--- config.mk ---
export PLATFORM = ihp-sg13g2
export DESIGN_NAME = mac_sequencer_flat
export DESIGN_NICKNAME = d
export VERILOG_FILES = /design/src/rtl/mac_sequencer_pkg.sv /design/src/rtl/mac_sequencer_if.sv /design/src/rtl/mac_sequencer_dot4_unit.sv /design/src/rtl/mac_sequencer.sv /design/src/flat_wrapper.sv
export SDC_FILE = /design/constraint.sdc
export NUM_CORES = 1
export LEC_CHECK = 0
export BUFFER_PORTS_ARGS = -buffer_cell sg13g2_buf_2
export CAP_MARGIN = 5
export CELL_PAD_IN_SITES_DETAIL_PLACEMENT = 0
export CELL_PAD_IN_SITES_GLOBAL_PLACEMENT = 1
export CORE_MARGIN = 20
export CORE_UTILIZATION = 50
export DETAILED_ROUTE_END_ITERATION = 16
export PLACE_DENSITY_LB_ADDON = 0.1
export REMOVE_ABC_BUFFERS = 1
export SYNTH_ARGS = -nofsm -noshare
export SYNTH_HDL_FRONTEND = slang
export SYNTH_SLANG_ARGS = --single-unit
--- constraint.sdc ---
create_clock -name clk -period 3.05 [get_ports clk]
set_input_delay 0.305 -clock clk [delete_from_list [all_inputs] [get_ports clk]]
set_output_delay 0.305 -clock clk [all_outputs]
set_load 0.02 [all_outputs]
--- src/rtl/mac_sequencer_pkg.sv ---
// Shared constants and FSM state type for the nibble dot-product sequencer.
package mac_seq_pkg;

    localparam int NIB_W = 4;
    localparam int LANES = 4;
    localparam int ACC_W = 10;  // 4 * 15 * 15 = 900 fits in 10 bits

    typedef enum logic [2:0] {
        IDLE,
        LOAD_W,
        LOAD_X,
        CALC,
        CMP,
        DONE
    } mac_seq_state_t;

endpackage

--- src/rtl/mac_sequencer_if.sv ---
// Host-side handshake bundle for mac_sequencer.
// MAC_SEQ_SCORE_OUT_EN adds the per-vector score/score_valid outputs.
interface mac_sequencer_if #(
    parameter int NIB_W = mac_seq_pkg::NIB_W,
    parameter int ACC_W = mac_seq_pkg::ACC_W
);
    logic             start;
    logic [3:0]       vec_count;
    logic             in_valid;
    logic [NIB_W-1:0] in_data;
    logic             in_ready;
    logic             busy;
    logic             done;
    logic [ACC_W-1:0] best_val;
    logic [3:0]       best_idx;
`ifdef MAC_SEQ_SCORE_OUT_EN
    logic [ACC_W-1:0] score;
    logic             score_valid;

    modport master (
        output start, vec_count, in_valid, in_data,
        input  in_ready, busy, done, best_val, best_idx, score, score_valid
    );
    modport slave (
        input  start, vec_count, in_valid, in_data,
        output in_ready, busy, done, best_val, best_idx, score, score_valid
    );
`else
    modport master (
        output start, vec_count, in_valid, in_data,
        input  in_ready, busy, done, best_val, best_idx
    );
    modport slave (
        input  start, vec_count, in_valid, in_data,
        output in_ready, busy, done, best_val, best_idx
    );
`endif
endinterface

--- src/rtl/mac_sequencer_dot4_unit.sv ---
// Combinational LANES-way unsigned multiply-add of packed weight and input vectors.
module dot4_unit #(
    parameter int NIB_W = mac_seq_pkg::NIB_W,
    parameter int LANES = mac_seq_pkg::LANES,
    parameter int ACC_W = mac_seq_pkg::ACC_W
) (
    input  logic [LANES*NIB_W-1:0] weights,
    input  logic [LANES*NIB_W-1:0] inputs,
    output logic [ACC_W-1:0]       sum
);

    logic [2*NIB_W-1:0] prod;

    always_comb begin
        sum  = '0;
        prod = '0;
        for (int i = 0; i < LANES; i++) begin
            prod = (2*NIB_W)'(weights[i*NIB_W +: NIB_W]) * (2*NIB_W)'(inputs[i*NIB_W +: NIB_W]);
            sum  = sum + ACC_W'(prod);
        end
    end

endmodule

--- src/rtl/mac_sequencer.sv ---
// Batch sequencer: loads one weight vector, streams up to 16 input vectors, tracks best score.
// MAC_SEQ_SCORE_OUT_EN exposes every vector's score with a one-cycle score_valid in CMP.
module mac_sequencer #(
    parameter int NIB_W = mac_seq_pkg::NIB_W,
    parameter int LANES = mac_seq_pkg::LANES,
    parameter int ACC_W = mac_seq_pkg::ACC_W
) (
    input  logic          clk,
    input  logic          rst_n,
    mac_sequencer_if.slave bus
);
    import mac_seq_pkg::*;

    localparam int VEC_W = LANES * NIB_W;
    localparam int CNT_W = $clog2(LANES);
    localparam logic [CNT_W-1:0] NIB_LAST = CNT_W'(LANES - 1);

    mac_seq_state_t   state_q, state_d;
    logic [VEC_W-1:0] w_q, x_q;
    logic [CNT_W-1:0] nib_cnt_q;
    logic [3:0]       vec_idx_q, vec_last_q, best_idx_q;
    logic [ACC_W-1:0] score_q, best_val_q, dot_sum;
    logic             accept, nib_last, vec_final;

    assign accept    = bus.in_valid && bus.in_ready;
    assign nib_last  = (nib_cnt_q == NIB_LAST);
    assign vec_final = (vec_idx_q == vec_last_q);

    dot4_unit #(.NIB_W(NIB_W), .LANES(LANES), .ACC_W(ACC_W)) u_dot (
        .weights (w_q),
        .inputs  (x_q),
        .sum     (dot_sum)
    );

    // NOTE: reset is sampled on the clock edge only; sequential state always uses <=.
    always_ff @(posedge clk) begin
        if (!rst_n) state_q <= IDLE;
        else        state_q <= state_d;
    end

    // NOTE: every output of this block gets a default first so no latch can form.
    always_comb begin
        state_d      = state_q;
        bus.in_ready = 1'b0;
        bus.busy     = 1'b1;
        bus.done     = 1'b0;
        unique case (state_q)
            IDLE: begin
                bus.busy = 1'b0;
                if (bus.start) state_d = LOAD_W;
            end
            LOAD_W: begin
                bus.in_ready = 1'b1;
                if (bus.in_valid && nib_last) state_d = LOAD_X;
            end
            LOAD_X: begin
                bus.in_ready = 1'b1;
                if (bus.in_valid && nib_last) state_d = CALC;
            end
            CALC:    state_d = CMP;
            CMP:     state_d = vec_final ? DONE : LOAD_X;
            DONE: begin
                bus.done = 1'b1;
                state_d  = IDLE;
            end
            default: state_d = IDLE;
        endcase
    end

    // Nibbles enter at the top so the first one of a vector lands in lane 0.
    always_ff @(posedge clk) begin
        if (!rst_n) begin
            w_q        <= '0;
            x_q        <= '0;
            nib_cnt_q  <= '0;
            vec_idx_q  <= '0;
            vec_last_q <= '0;
            score_q    <= '0;
            best_val_q <= '0;
            best_idx_q <= '0;
        end else begin
            unique case (state_q)
                IDLE: if (bus.start) begin
                    vec_last_q <= bus.vec_count;
                    best_val_q <= '0;
                    best_idx_q <= '0;
                    vec_idx_q  <= '0;
                    nib_cnt_q  <= '0;
                end
                LOAD_W: if (accept) begin
                    w_q       <= {bus.in_data, w_q[VEC_W-1:NIB_W]};
                    nib_cnt_q <= nib_last ? '0 : nib_cnt_q + CNT_W'(1);
                end
                LOAD_X: if (accept) begin
                    x_q       <= {bus.in_data, x_q[VEC_W-1:NIB_W]};
                    nib_cnt_q <= nib_last ? '0 : nib_cnt_q + CNT_W'(1);
                end
                CALC: score_q <= dot_sum;
                CMP: begin
                    // Strict compare keeps the earliest index on a tie.
                    if (score_q > best_val_q) begin
                        best_val_q <= score_q;
                        best_idx_q <= vec_idx_q;
                    end
                    if (!vec_final) vec_idx_q <= vec_idx_q + 4'd1;
                end
                default: ;
            endcase
        end
    end

    assign bus.best_val = best_val_q;
    assign bus.best_idx = best_idx_q;

`ifdef MAC_SEQ_SCORE_OUT_EN
    assign bus.score       = score_q;
    assign bus.score_valid = (state_q == CMP);
`endif

endmodule

--- src/flat_wrapper.sv ---
// flat-port wrapper written by rule: the top's interface ports become plain ports
module mac_sequencer_flat import mac_seq_pkg::*;
#(
    parameter int NIB_W = mac_seq_pkg::NIB_W,
    parameter int LANES = mac_seq_pkg::LANES,
    parameter int ACC_W = mac_seq_pkg::ACC_W
)
  (clk, rst_n, bus_start, bus_vec_count, bus_in_valid, bus_in_data, bus_in_ready, bus_busy, bus_done, bus_best_val, bus_best_idx);
  mac_sequencer_if #(.NIB_W(NIB_W), .ACC_W(ACC_W)) bus_i ();
  input  logic clk;
  input  logic rst_n;
  input wire logic [$bits(bus_i.start)-1:0] bus_start;
  input wire logic [$bits(bus_i.vec_count)-1:0] bus_vec_count;
  input wire logic [$bits(bus_i.in_valid)-1:0] bus_in_valid;
  input wire logic [$bits(bus_i.in_data)-1:0] bus_in_data;
  output wire logic [$bits(bus_i.in_ready)-1:0] bus_in_ready;
  output wire logic [$bits(bus_i.busy)-1:0] bus_busy;
  output wire logic [$bits(bus_i.done)-1:0] bus_done;
  output wire logic [$bits(bus_i.best_val)-1:0] bus_best_val;
  output wire logic [$bits(bus_i.best_idx)-1:0] bus_best_idx;
  assign bus_i.start = bus_start;
  assign bus_i.vec_count = bus_vec_count;
  assign bus_i.in_valid = bus_in_valid;
  assign bus_i.in_data = bus_in_data;
  assign bus_in_ready = bus_i.in_ready;
  assign bus_busy = bus_i.busy;
  assign bus_done = bus_i.done;
  assign bus_best_val = bus_i.best_val;
  assign bus_best_idx = bus_i.best_idx;
  mac_sequencer #(.NIB_W(NIB_W), .LANES(LANES), .ACC_W(ACC_W)) u_core (.clk(clk), .rst_n(rst_n), .bus(bus_i));
endmodule
==> impl_metrics.json, run 1 <==
{
  "yosysWarnings": 1,
  "critPathCaptureType": "flop",
  "pre_cts_slack_ns": 0.04945,
  "syn-cell-area_mm2": 0.01308,
  "wl_um": 24830,
  "combPwrFrac_pct": 3.8,
  "grt_max_degree": 17,
  "cp_num_buf_inv": 4,
  "wl_per_cell_um": 21.48,
  "synth_cell_type_count": 38,
  "n_tap_cell": 0,
  "hpwl_um": 19770,
  "via_per_inst": 5.848,
  "cts.hold.buffers_added": 0,
  "track_usage_pct": 8.010,
  "grt_pass1_vias": 6693,
  "ff2ff_setup_slack_ns": 0.17,
  "crit_path_start": "u_core.x_q[9]",
  "layout_commonest_cell": "nand2_1",
  "path_depth": 18,
  "fillerInstances": 1529,
  "gp_congestion": 0.4938,
  "fmax_ghz": 0.3474,
  "holdCritPathClass": "input port to flop",
  "rows": 42,
  "ir_worst_vdd_uv": 31780,
  "cts_buffer_depth": 2,
  "seqPwrFrac_pct": 50.4,
  "outcome": "finished with violations",
  "p_leak_nw": 748.7,
  "maxCapViolCount": 0,
  "slew_headroom_pct": 81.67,
  "cts.sinks": 69,
  "cp_max_fo": 8,
  "clk_pin_slew_ns": 0.03,
  "fp.coreArea_mm2": 0.02560,
  "syn_area_per_cell_um2": 13.04,
  "post-route-util_pct": 56.53,
  "die-height_um": 201.8,
  "final_hold_viol_count": 0,
  "wl_metal4_um": 332,
  "p_total_mw": 2.466,
  "dr_wl_metal3_um": 11290,
  "clk_latency_ns": 0.30,
  "drtPass1Iterations": 4,
  "ys_seq_area_share_pct": 25.84,
  "r2r-start": "u_core.x_q[9]",
  "port_buffers": 28,
  "tightest_slew_ns": 0.4595,
  "htree_levels": 4,
  "ys_ff_latch": 69,
  "maxSlewViolCount": 0,
  "post-route-min-period_ns": 2.878,
  "fin_crit_sh_pct": 94.37,
  "n_antenna_cell": 0,
  "via_count": 6760,
  "worst_slack_ns": 0.1717,
  "reg2reg_to": "u_core.score_q[8]",
  "area_delta_synth_final_pct": 10.64,
  "arrival_ns": 3.04,
  "drc": 0,
  "die_w_um": 201.8,
  "drtIter0Drc": 269,
  "antenna_left": 0,
  "criticalPathCategory": "flop to flop",
  "fin_setup_tns_ns": 0,
  "p_int_mw": 2.064,
  "switching_share_pct": 16.26,
  "antenna_found_initial": 0,
  "clockPowerShare_pct": 45.8,
  "crit_required_ns": 3.22,
  "finalClockSkew_ns": 0.01181,
  "cp_top_family": "XOR/XNOR gates",
  "clockRootBuffer": "buf_8",
  "violations": "max-fanout violations",
  "final_cell_mix": "nand2_1 (133), a21oi_1 (91), o21ai_1 (87)",
  "slowest_stage": "xor2_1",
  "cts_tree": "done",
  "cp_cell_sequence": "buf_1 -> nand2_1 -> xor2_1 -> xor2_1 -> mux2_1 -> o21ai_1 -> buf_2 -> xnor2_1 -> xor2_1 -> nand3_1 -> nand3_1 -> buf_2 -> a21oi_2 -> o21ai_1 -> nand3_1 -> buf_1 -> and2_1 -> a221oi_1",
  "start_util_pct": 51.09,
  "nets": 1159,
  "max_stage_delay_ns": 0.24,
  "cts_inserted_buffers": 17,
  "synthCells": 1003,
  "synth_ff_type": "dfrbpq_1",
  "die-area_mm2": 0.04070,
  "reg2reg_depth": 18,
  "metal2_length_um": 13210,
  "overflow": 0,
  "cp-start-kind": "flop",
  "drive_above_1_share_pct": 8.910,
  "grt_pass1_wl_um": 39350,
  "fanout_violations": 1,
  "setup_viol": 0,
  "cp-endpoint": "u_core.score_q[8]",
  "io_pins": 29,
  "p_sw_uw": 400.8,
  "power_density_mw_per_mm2": 170.4
}
flip-flops by register name, indices dropped and copies added (netlist names):
register,cells
u_core.w_q,16
u_core.score_q,10
u_core.vec_last_q,4
u_core.bus.best_idx,4
u_core.x_q,16
u_core.bus.best_val,10
u_core.state_q,3
u_core.nib_cnt_q,2
u_core.vec_idx_q,4
worst min-delay path: stages:
cell	delay, ns
buf_2	0.06
nand3_1	0.03
a21oi_1	0.05
cell usage after synthesis (17+ instances only):
cell type | instances | area share, %
a21oi_1 | 92 | 6.4
and2_1 | 56 | 3.9
buf_1 | 40 | 2.2
dfrbpq_1 | 69 | 26
inv_1 | 24 | 1.0
mux2_1 | 30 | 4.2
nand2_1 | 136 | 7.5
nand2b_1 | 29 | 2.0
nand3_1 | 33 | 2.3
nand3b_1 | 23 | 2.2
nand4_1 | 17 | 1.4
nor2_1 | 68 | 3.8
nor2b_1 | 20 | 1.4
nor3_1 | 24 | 1.7
o21ai_1 | 87 | 6.0
xnor2_1 | 84 | 9.3
xor2_1 | 34 | 3.8
per-stage QoR:
stage / instance area [um^2] / cells / hold slack [ns]
final: 14470 / 1156 / 0.1792
after global routing: 14470 / 1156 / 0.1500
after CTS: 14140 / 1125 / 0.1550
after detailed placement: 13330 / 1097 / 0.2845
after global placement: 13330 / 1097 / 0.2819
after floorplan: 12460 / 987 / 0.2857
cell type report:
cell class | instances | area [um^2] | area share (%)
Timing Repair Buffer | 141 | 1143 | 7.898
Multi-Input combinational cell | 824 | 8493 | 58.68
Sequential cell | 69 | 3386 | 23.39
Clock buffer | 17 | 749.3 | 5.177
Tie cell | 69 | 500.8 | 3.460
Clock inverter | 11 | 59.88 | 0.4137
Inverter | 25 | 141.5 | 0.9778
per-layer routing:
layer | share of wire [%] | vias up | GRT usage (%)
Metal1 | - | 3683 | -
Metal5 | 0 | - | 0
Metal4 | 1.3 | 0 | 0
Metal3 | 45 | 75 | 13.44
Metal2 | 53 | 3002 | 19.21
worst min-delay path by stage:
stage / from / to / slack, ns / cells past startpoint
floorplan: u_core.vec_last_q[0] / u_core.vec_last_q[0] / 0.29 / 2
global placement: u_core.bus.best_idx[3] / u_core.bus.best_idx[3] / 0.28 / 2
detailed placement: u_core.bus.best_idx[3] / u_core.bus.best_idx[3] / 0.28 / 2
CTS: bus_vec_count[1] / u_core.vec_last_q[1] / 0.16 / 3
global route: bus_vec_count[0] / u_core.vec_last_q[0] / 0.15 / 3
finish: bus_vec_count[0] / u_core.vec_last_q[0] / 0.18 / 3
kinds of logic (layout without fill, tap and decap cells):
| family | count (synthesis) | count (layout) | synth area share [%] |
|---|---|---|---|
| AND/OR/NAND/NOR | 452 | 452 | 30.50 |
| AO/OA/AOI/OAI | 224 | 224 | 16.74 |
| XOR/XNOR | 118 | 118 | 13.09 |
| buffers and inverters | 109 | 194 | 9.612 |
| flip-flops | 69 | 69 | 25.84 |
| multiplexers | 30 | 30 | 4.161 |
| other | 1 | 69 | 0.05548 |
power groups by stage:
stage | combinational, mW | sequential [mW] | clock [mW]
6_report | 0.0930 | 1.24 | 1.13
5_1_grt | 0.104 | 1.24 | 1.19
4_1_cts | 0.0923 | 1.24 | 1.15
3_5_place_dp | 0.0920 | 1.25 | 0
3_3_place_gp | 0.0922 | 1.25 | 0
2_1_floorplan | 0.0541 | 1.25 | 0
timing repair:
item / in CTS / in global routing
gates resized for setup: 0 / 25
setup buffers: 0 / 31
setup endpoints to repair: 0 / 5
endpoints found under the hold margin: 0 / 0
No activity file was read; power rests on OpenSTA's default activity.
==> run 2, diff against run 1 <==
CTS_CLUSTER_SIZE = 6   (was unset)
SYNTH_HIERARCHICAL = 1   (was unset)
==> run 2 against run 1 <==
  * The flow still finishes with violations (max-fanout violations)
  * Clock skew decreased by 0.00055 ns
  * Core utilization increased by 1.8 points
  * Combinational power grew to 3.8 times the previous value
  * Area after synthesis decreased by 7.4%
  * Clock power is essentially flat
  * Routed wire length fell by 6.9%
==> impl_metrics.json, run 2 <==
{
  "layout_commonest_cell": "nand2_1",
  "ir_worst_vdd_uv": 7000,
  "clk_latency_ns": 0.30,
  "n_tap_cell": 0,
  "drtPass1Iterations": 4,
  "fin_cells": 1096,
  "grt_max_degree": 17,
  "fin_crit_sh_pct": 92.47,
  "die-area_mm2": 0.03829,
  "syn-cell-area_mm2": 0.01212,
  "power_density_mw_per_mm2": 203.6,
  "gp_congestion": 0.5133,
  "grt_pass1_vias": 6317,
  "cts_inserted_buffers": 17,
  "arrival_ns": 3.00,
  "drtIter0Drc": 356,
  "dp_cells": 1050,
  "cts.sinks": 69,
  "switching_share_pct": 20.95,
  "seqPwrFrac_pct": 47.0,
  "final_hold_viol_count": 0,
  "hold_end": "u_core/w_q[13]",
  "fmax_ghz": 0.3546,
  "hpwl_um": 18540,
  "p_sw_uw": 583.6,
  "antenna_found_initial": 0,
  "finalClockSkew_ns": 0.01126,
  "clockRootBuffer": "buf_8",
  "criticalPathCategory": "flop to flop",
  "slew_headroom_pct": 78.08,
  "cts_buffer_depth": 2,
  "crit_required_ns": 3.23,
  "yosysMostFrequentCell": "nand2_1",
  "tightest_slew_ns": 0.5497,
  "holdCritPathClass": "input port to flop",
  "cp_cell_sequence": "nand2_1 -> xor2_1 -> xnor2_1 -> xnor2_1 -> mux2_1 -> o21ai_1 -> a22oi_1 -> o21ai_1 -> a21oi_1 -> a221oi_1 -> xnor2_1 -> a221oi_1 -> o21ai_1 -> a21oi_1 -> xnor2_1 -> nand3_1 -> a21oi_1",
  "port_buffers": 28,
  "rows": 40,
  "drc": 0,
  "antenna_left": 0,
  "r2r-start": "u_core/x_q[3]",
  "die_w_um": 195.7,
  "fanout_violations": 1,
  "drive_above_1_share_pct": 7.938,
  "min_from": "bus_in_data[1]",
  "max_stage_delay_ns": 0.25,
  "yosysWarnings": 5,
  "reg2reg_to": "u_core/score_q[8]",
  "outcome": "finished with violations",
  "htree_levels": 4,
  "netlist_top_cells_area": "dfrbpq_1 (28%), xnor2_1 (9.3%), nand2_1 (9.2%)",
  "synth_ff_type": "dfrbpq_1",
  "setup_viol": 0,
  "clk_pin_slew_ns": 0.03,
  "n_antenna_cell": 0,
  "cts.hold.buffers_added": 0,
  "p_leak_nw": 665.4,
  "io_pins": 29,
  "violations": "max-fanout violations",
  "ys_top_cells_by_count": "nand2_1 (154), a21oi_1 (89), xnor2_1 (78)",
  "fin_setup_tns_ns": 0,
  "ys_seq_area_share_pct": 27.90,
  "synthCells": 934,
  "cp_max_fo": 5,
  "syn_area_per_cell_um2": 12.97,
  "start_util_pct": 51.69,
  "grt_pass1_wl_um": 37570,
  "fp.coreArea_mm2": 0.02344,
  "reg2reg_depth": 17,
  "wl_um": 23110,
  "synth_top_area_share_pct": 27.90,
  "final_cell_mix": "nand2_1 (153), a21oi_1 (89), xnor2_1 (78)",
  "crit_top_cell": "xnor2_1",
  "slowest_stage": "dfrbpq_1",
  "nets": 1099,
  "clockPowerShare_pct": 40.5,
  "via_per_inst": 5.962,
  "top_regs": "u_core/w_q (16), u_core/x_q (16)",
  "synth_cell_type_count": 41,
  "maxCapViolCount": 0,
  "track_usage_pct": 8.194,
  "ys_ff_latch": 69,
  "critPathCaptureType": "flop",
  "die-height_um": 195.7,
  "ff2ff_setup_slack_ns": 0.23,
  "post-route-min-period_ns": 2.820,
  "combPwrFrac_pct": 12.5,
  "p_int_mw": 2.201,
  "area_delta_synth_final_pct": 12.94,
  "maxSlewViolCount": 0,
  "wl_per_cell_um": 21.09,
  "synth_top_area_cell": "dfrbpq_1",
  "hold_depth": 3,
  "overflow": 0,
  "cts_tree": "done",
  "cp-start-kind": "flop",
  "via_count": 6534
}
## run 2: changes by cell type in the layout (fill, tap and decap cells not counted), sizes merged, moves of 7 or more
| cell | before | now |
|---|---|---|
| xor2 | 34 | 44 |
| buf | 158 | 127 |
| nand3b | 23 | 9 |
| nand2 | 143 | 163 |
| and2 | 56 | 20 |
| nor3 | 24 | 34 |
| a21o | 17 | 24 |
| nand2b | 29 | 54 |
| nor2 | 69 | 53 |
| o21ai | 87 | 64 |
| inv | 36 | 50 |
| mux2 | 30 | 9 |
| a221oi | 9 | 19 |
## run 2: per-layer routing
| layer | up-vias | part of all wire [%] | GRT usage (%) | wire, um |
|---|---|---|---|---|
| Metal4 | 0 | 2.9 | 0 | 680 |
| Metal1 | 3470 | - | - | - |
| Metal2 | 2944 | 56 | 21.93 | 13050 |
| Metal3 | 120 | 41 | 11.98 | 9381 |
| Metal5 | - | 0 | 0 | 0 |
## run 2: kinds of logic (layout without fill, tap and decap cells)
logic type,count (synthesis),after routing,share of synthesized area (%)
compound gates,212,212,17.74
xor+xnor,122,122,14.62
other cells,1,69,0.05990
buf+inv,83,177,6.859
mux,9,9,1.348
flops,69,69,27.90
simple gates,438,438,31.48
## run 2: through the flow
stage	area (um^2)	power (mW)	utilization (%)	hold slack (ns)	worst slack, ns
after floorplan	11990	1.558	-	0.2857	0.4073
after global placement	12720	1.668	54.25	0.3029	0.2063
after detailed placement	12720	1.666	54.25	0.3070	0.1421
after CTS	13530	2.806	57.70	0.1608	0.1343
after global routing	13680	2.900	58.37	0.1571	-0.02613
final	13680	2.786	58.37	0.1863	0.2297
## run 2: how the worst max path moves through the flow
stage,start,to,slack [ns],cells past startpoint
5_1_grt,u_core/x_q[3],u_core/score_q[9],-0.03,17
4_1_cts,u_core/w_q[10],u_core/score_q[9],0.13,18
2_1_floorplan,u_core/w_q[6],u_core/score_q[8],0.41,17
3_3_place_gp,u_core/w_q[10],u_core/score_q[8],0.21,18
6_report,u_core/x_q[3],u_core/score_q[8],0.23,17
3_5_place_dp,u_core/w_q[10],u_core/score_q[9],0.14,18
## run 2: power groups by stage
stage	combinational [mW]	sequential, mW	clock (mW)
2_1_floorplan	0.231	1.33	0
6_report	0.349	1.31	1.13
3_3_place_gp	0.350	1.32	0
3_5_place_dp	0.346	1.32	0
4_1_cts	0.348	1.31	1.15
5_1_grt	0.393	1.31	1.19
## run 2: layout make-up
class	count	area, um^2
Timing Repair Buffer	110	874.5
Sequential cell	69	3384
Multi-Input combinational cell	781	7902
Clock buffer	17	749.3
Fill cell	1346	9758
Tie cell	69	500.8
Clock inverter	11	59.88
Inverter	39	214.1
## run 2: what timing repair did
| item | in CTS | in global routing |
|---|---|---|
| endpoints found under the setup margin | 0 | 3 |
| setup buffers | 0 | 18 |
| gates resized for setup | 0 | 12 |
## run 2: worst max-delay path, delay by kind of cell (launching register included)
| family | cells | cell delay, ns |
|---|---|---|
| AOI/OAI and AO/OA | 9 | 1.26 |
| xor gates and xnor gates | 5 | 0.81 |
| DFF | 1 | 0.25 |
| muxes | 1 | 0.20 |
| and+or+nand+nor | 2 | 0.19 |
==> run 3, diff against run 2 <==
clock period = 2.7 ns   (was 3.05 ns; I/O delays follow)
==> run 3 against run 2 <==
  * The run ends with max-fanout violations, negative setup slack unresolved
  * Clock power up 13%
  * Final cell count increased by 7.7%
  * Clock-buffer cell count unchanged
  * Critical endpoint unchanged
==> impl_metrics.json, run 3 (synthesis gave the netlist of run 2 again) <==
{
  "drc": 0,
  "r2r-start": "u_core/w_q[14]",
  "grt_pass1_wl_um": 37700,
  "crit_required_ns": 2.88,
  "clockPowerShare_pct": 40.3,
  "fin_crit_sh_pct": 100.6,
  "wl_um": 23660,
  "drtPass1Iterations": 4,
  "top_regs": "u_core/w_q (16), u_core/x_q (16)",
  "fin_cells": 1180,
  "cts.sinks": 69,
  "combPwrFrac_pct": 13.0,
  "maxSlewViolCount": 0,
  "fanout_violations": 1,
  "final_cell_mix": "nand2_1 (149), buf_1 (139), a21oi_1 (86)",
  "outcome": "finished with violations",
  "clk_pin_slew_ns": 0.03,
  "critPathCaptureType": "flop",
  "p_leak_nw": 613.1,
  "pre_cts_slack_ns": -0.06800,
  "drtIter0Drc": 345,
  "cp-start-kind": "flop",
  "drive_above_1_share_pct": 10.93,
  "p_sw_uw": 668.9,
  "rsz0062_at_grt": "yes",
  "wl_per_cell_um": 20.05,
  "cp_max_fo": 7,
  "ir_worst_vdd_uv": 5345,
  "htree_levels": 4,
  "dp_cells": 1123,
  "track_usage_pct": 8.199,
  "finalClockSkew_ns": 0.009354,
  "die-area_mm2": 0.03829,
  "via_count": 6805,
  "seqPwrFrac_pct": 46.7,
  "cts_tree": "done",
  "final_hold_viol_count": 0,
  "clk_latency_ns": 0.30,
  "overflow": 0,
  "crit_path_start": "u_core/w_q[14]",
  "post-route-min-period_ns": 2.716,
  "cts.hold.buffers_added": 0,
  "min_from": "bus_vec_count[0]",
  "cts_buffer_depth": 2,
  "cts_inserted_buffers": 17,
  "antenna_found_initial": 0,
  "slew_headroom_pct": 70.02,
  "nets": 1183,
  "layout_commonest_cell": "nand2_1",
  "setup_viol": 1,
  "switching_share_pct": 21.07,
  "area_delta_synth_final_pct": 19.54,
  "violations": "max-fanout violations, negative setup slack",
  "worst_slack_ns": -0.01568,
  "final_cell_area_mm2": 0.01448,
  "hpwl_um": 18910,
  "n_antenna_cell": 0,
  "antenna_left": 0,
  "die-height_um": 195.7,
  "arrival_ns": 2.89,
  "post_dp_cell_area_mm2": 0.01329,
  "maxCapViolCount": 0,
  "holdCritPathClass": "input port to flop",
  "clockRootBuffer": "buf_8",
  "rows": 40,
  "gp_congestion": 0.5130,
  "start_util_pct": 51.69,
  "port_buffers": 28,
  "p_int_mw": 2.506,
  "fp.coreArea_mm2": 0.02344,
  "criticalPathCategory": "flop to flop",
  "power_density_mw_per_mm2": 219.2,
  "n_tap_cell": 0,
  "via_per_inst": 5.767,
  "grt_max_degree": 17,
  "io_pins": 29,
  "tightest_slew_ns": 0.7517,
  "die_w_um": 195.7,
  "grt_pass1_vias": 6424,
  "fmax_ghz": 0.3682
}
-- run 3: changes by cell type in the layout (fill, tap and decap cells not counted), moves of 4 or more --
cell and change:
nand2_2 +4, dfrbpq_1 -16, nand2_1 -4, buf_2 +7, dfrbpq_2 +16, buf_8 +5
buf_1 +71
-- run 3: worst max-delay path, stage by stage, from the launching register on --
cell and delay (ns):
dfrbpq_2 0.20, buf_8 0.08, nor2_1 0.03, or3_1 0.16, nor4_2 0.21, nand3_1 0.12, buf_2 0.11, a22oi_1 0.12
and4_2 0.22, a221oi_1 0.06, a22oi_1 0.18, and3_1 0.17, a221oi_1 0.05, xnor2_1 0.14, a221oi_1 0.20, o21ai_1 0.14
a21oi_1 0.12, xnor2_1 0.11, nand3_1 0.08, a21oi_1 0.08
-- run 3: repair_timing --
item                       in CTS  in global routing
setup endpoints to repair       3                  6
resized for setup               0                 46
hold endpoints to repair        0                  0
pin swaps                       4                 48
setup buffers                   2                 28
-- run 3: path summary, 6_finish.rpt --
check	endpoint	slack, ns	depth (start not counted)
max	u_core/score_q[8]	-0.02	19
min	u_core/vec_last_q[0]	0.14	3
max reg2reg	u_core/score_q[8]	-0.02	19
min reg2reg	u_core/vec_last_q[0]	0.31	2
-- run 3: through the flow --
| step | power, mW | hold slack (ns) | setup TNS (ns) | util [%] |
|---|---|---|---|---|
| 2_1_floorplan | 1.760 | 0.2857 | 0 | - |
| 3_3_place_gp | 1.895 | 0.3024 | -0.01908 | 56.71 |
| 3_5_place_dp | 1.896 | 0.3082 | -0.1696 | 56.71 |
| 4_1_cts | 3.182 | 0.1214 | 0 | 60.22 |
| 5_1_grt | 3.290 | 0.1289 | -0.8017 | 61.79 |
| 6_report | 3.175 | 0.1445 | -0.01568 | 61.79 |
-- run 3: routing by layer --
| metal | routed length, um | track usage (%) |
|---|---|---|
| Metal2 | 13660 | 21.98 |
| Metal3 | 9401 | 11.96 |
| Metal4 | 598 | 0 |
| Metal5 | 0 | 0 |
-- run 3: cell type report --
cell class | instances | area [um^2]
fill | 1364 | 8958
multi-input combinational | 781 | 7962
sequential | 69 | 3413
timing repair buffer | 194 | 1586
clock buffer | 17 | 749.3
tie | 69 | 500.8
inverter | 39 | 214.1
clock inverter | 11 | 59.88
-- run 3: power groups by stage --
| stage | Sequential (mW) | Combinational (mW) | Clock [mW] |
|---|---|---|---|
| floorplan | 1.50 | 0.261 | 0 |
| global placement | 1.49 | 0.406 | 0 |
| detailed placement | 1.49 | 0.406 | 0 |
| CTS | 1.48 | 0.408 | 1.30 |
| global route | 1.49 | 0.463 | 1.34 |
| finish | 1.48 | 0.414 | 1.28 |
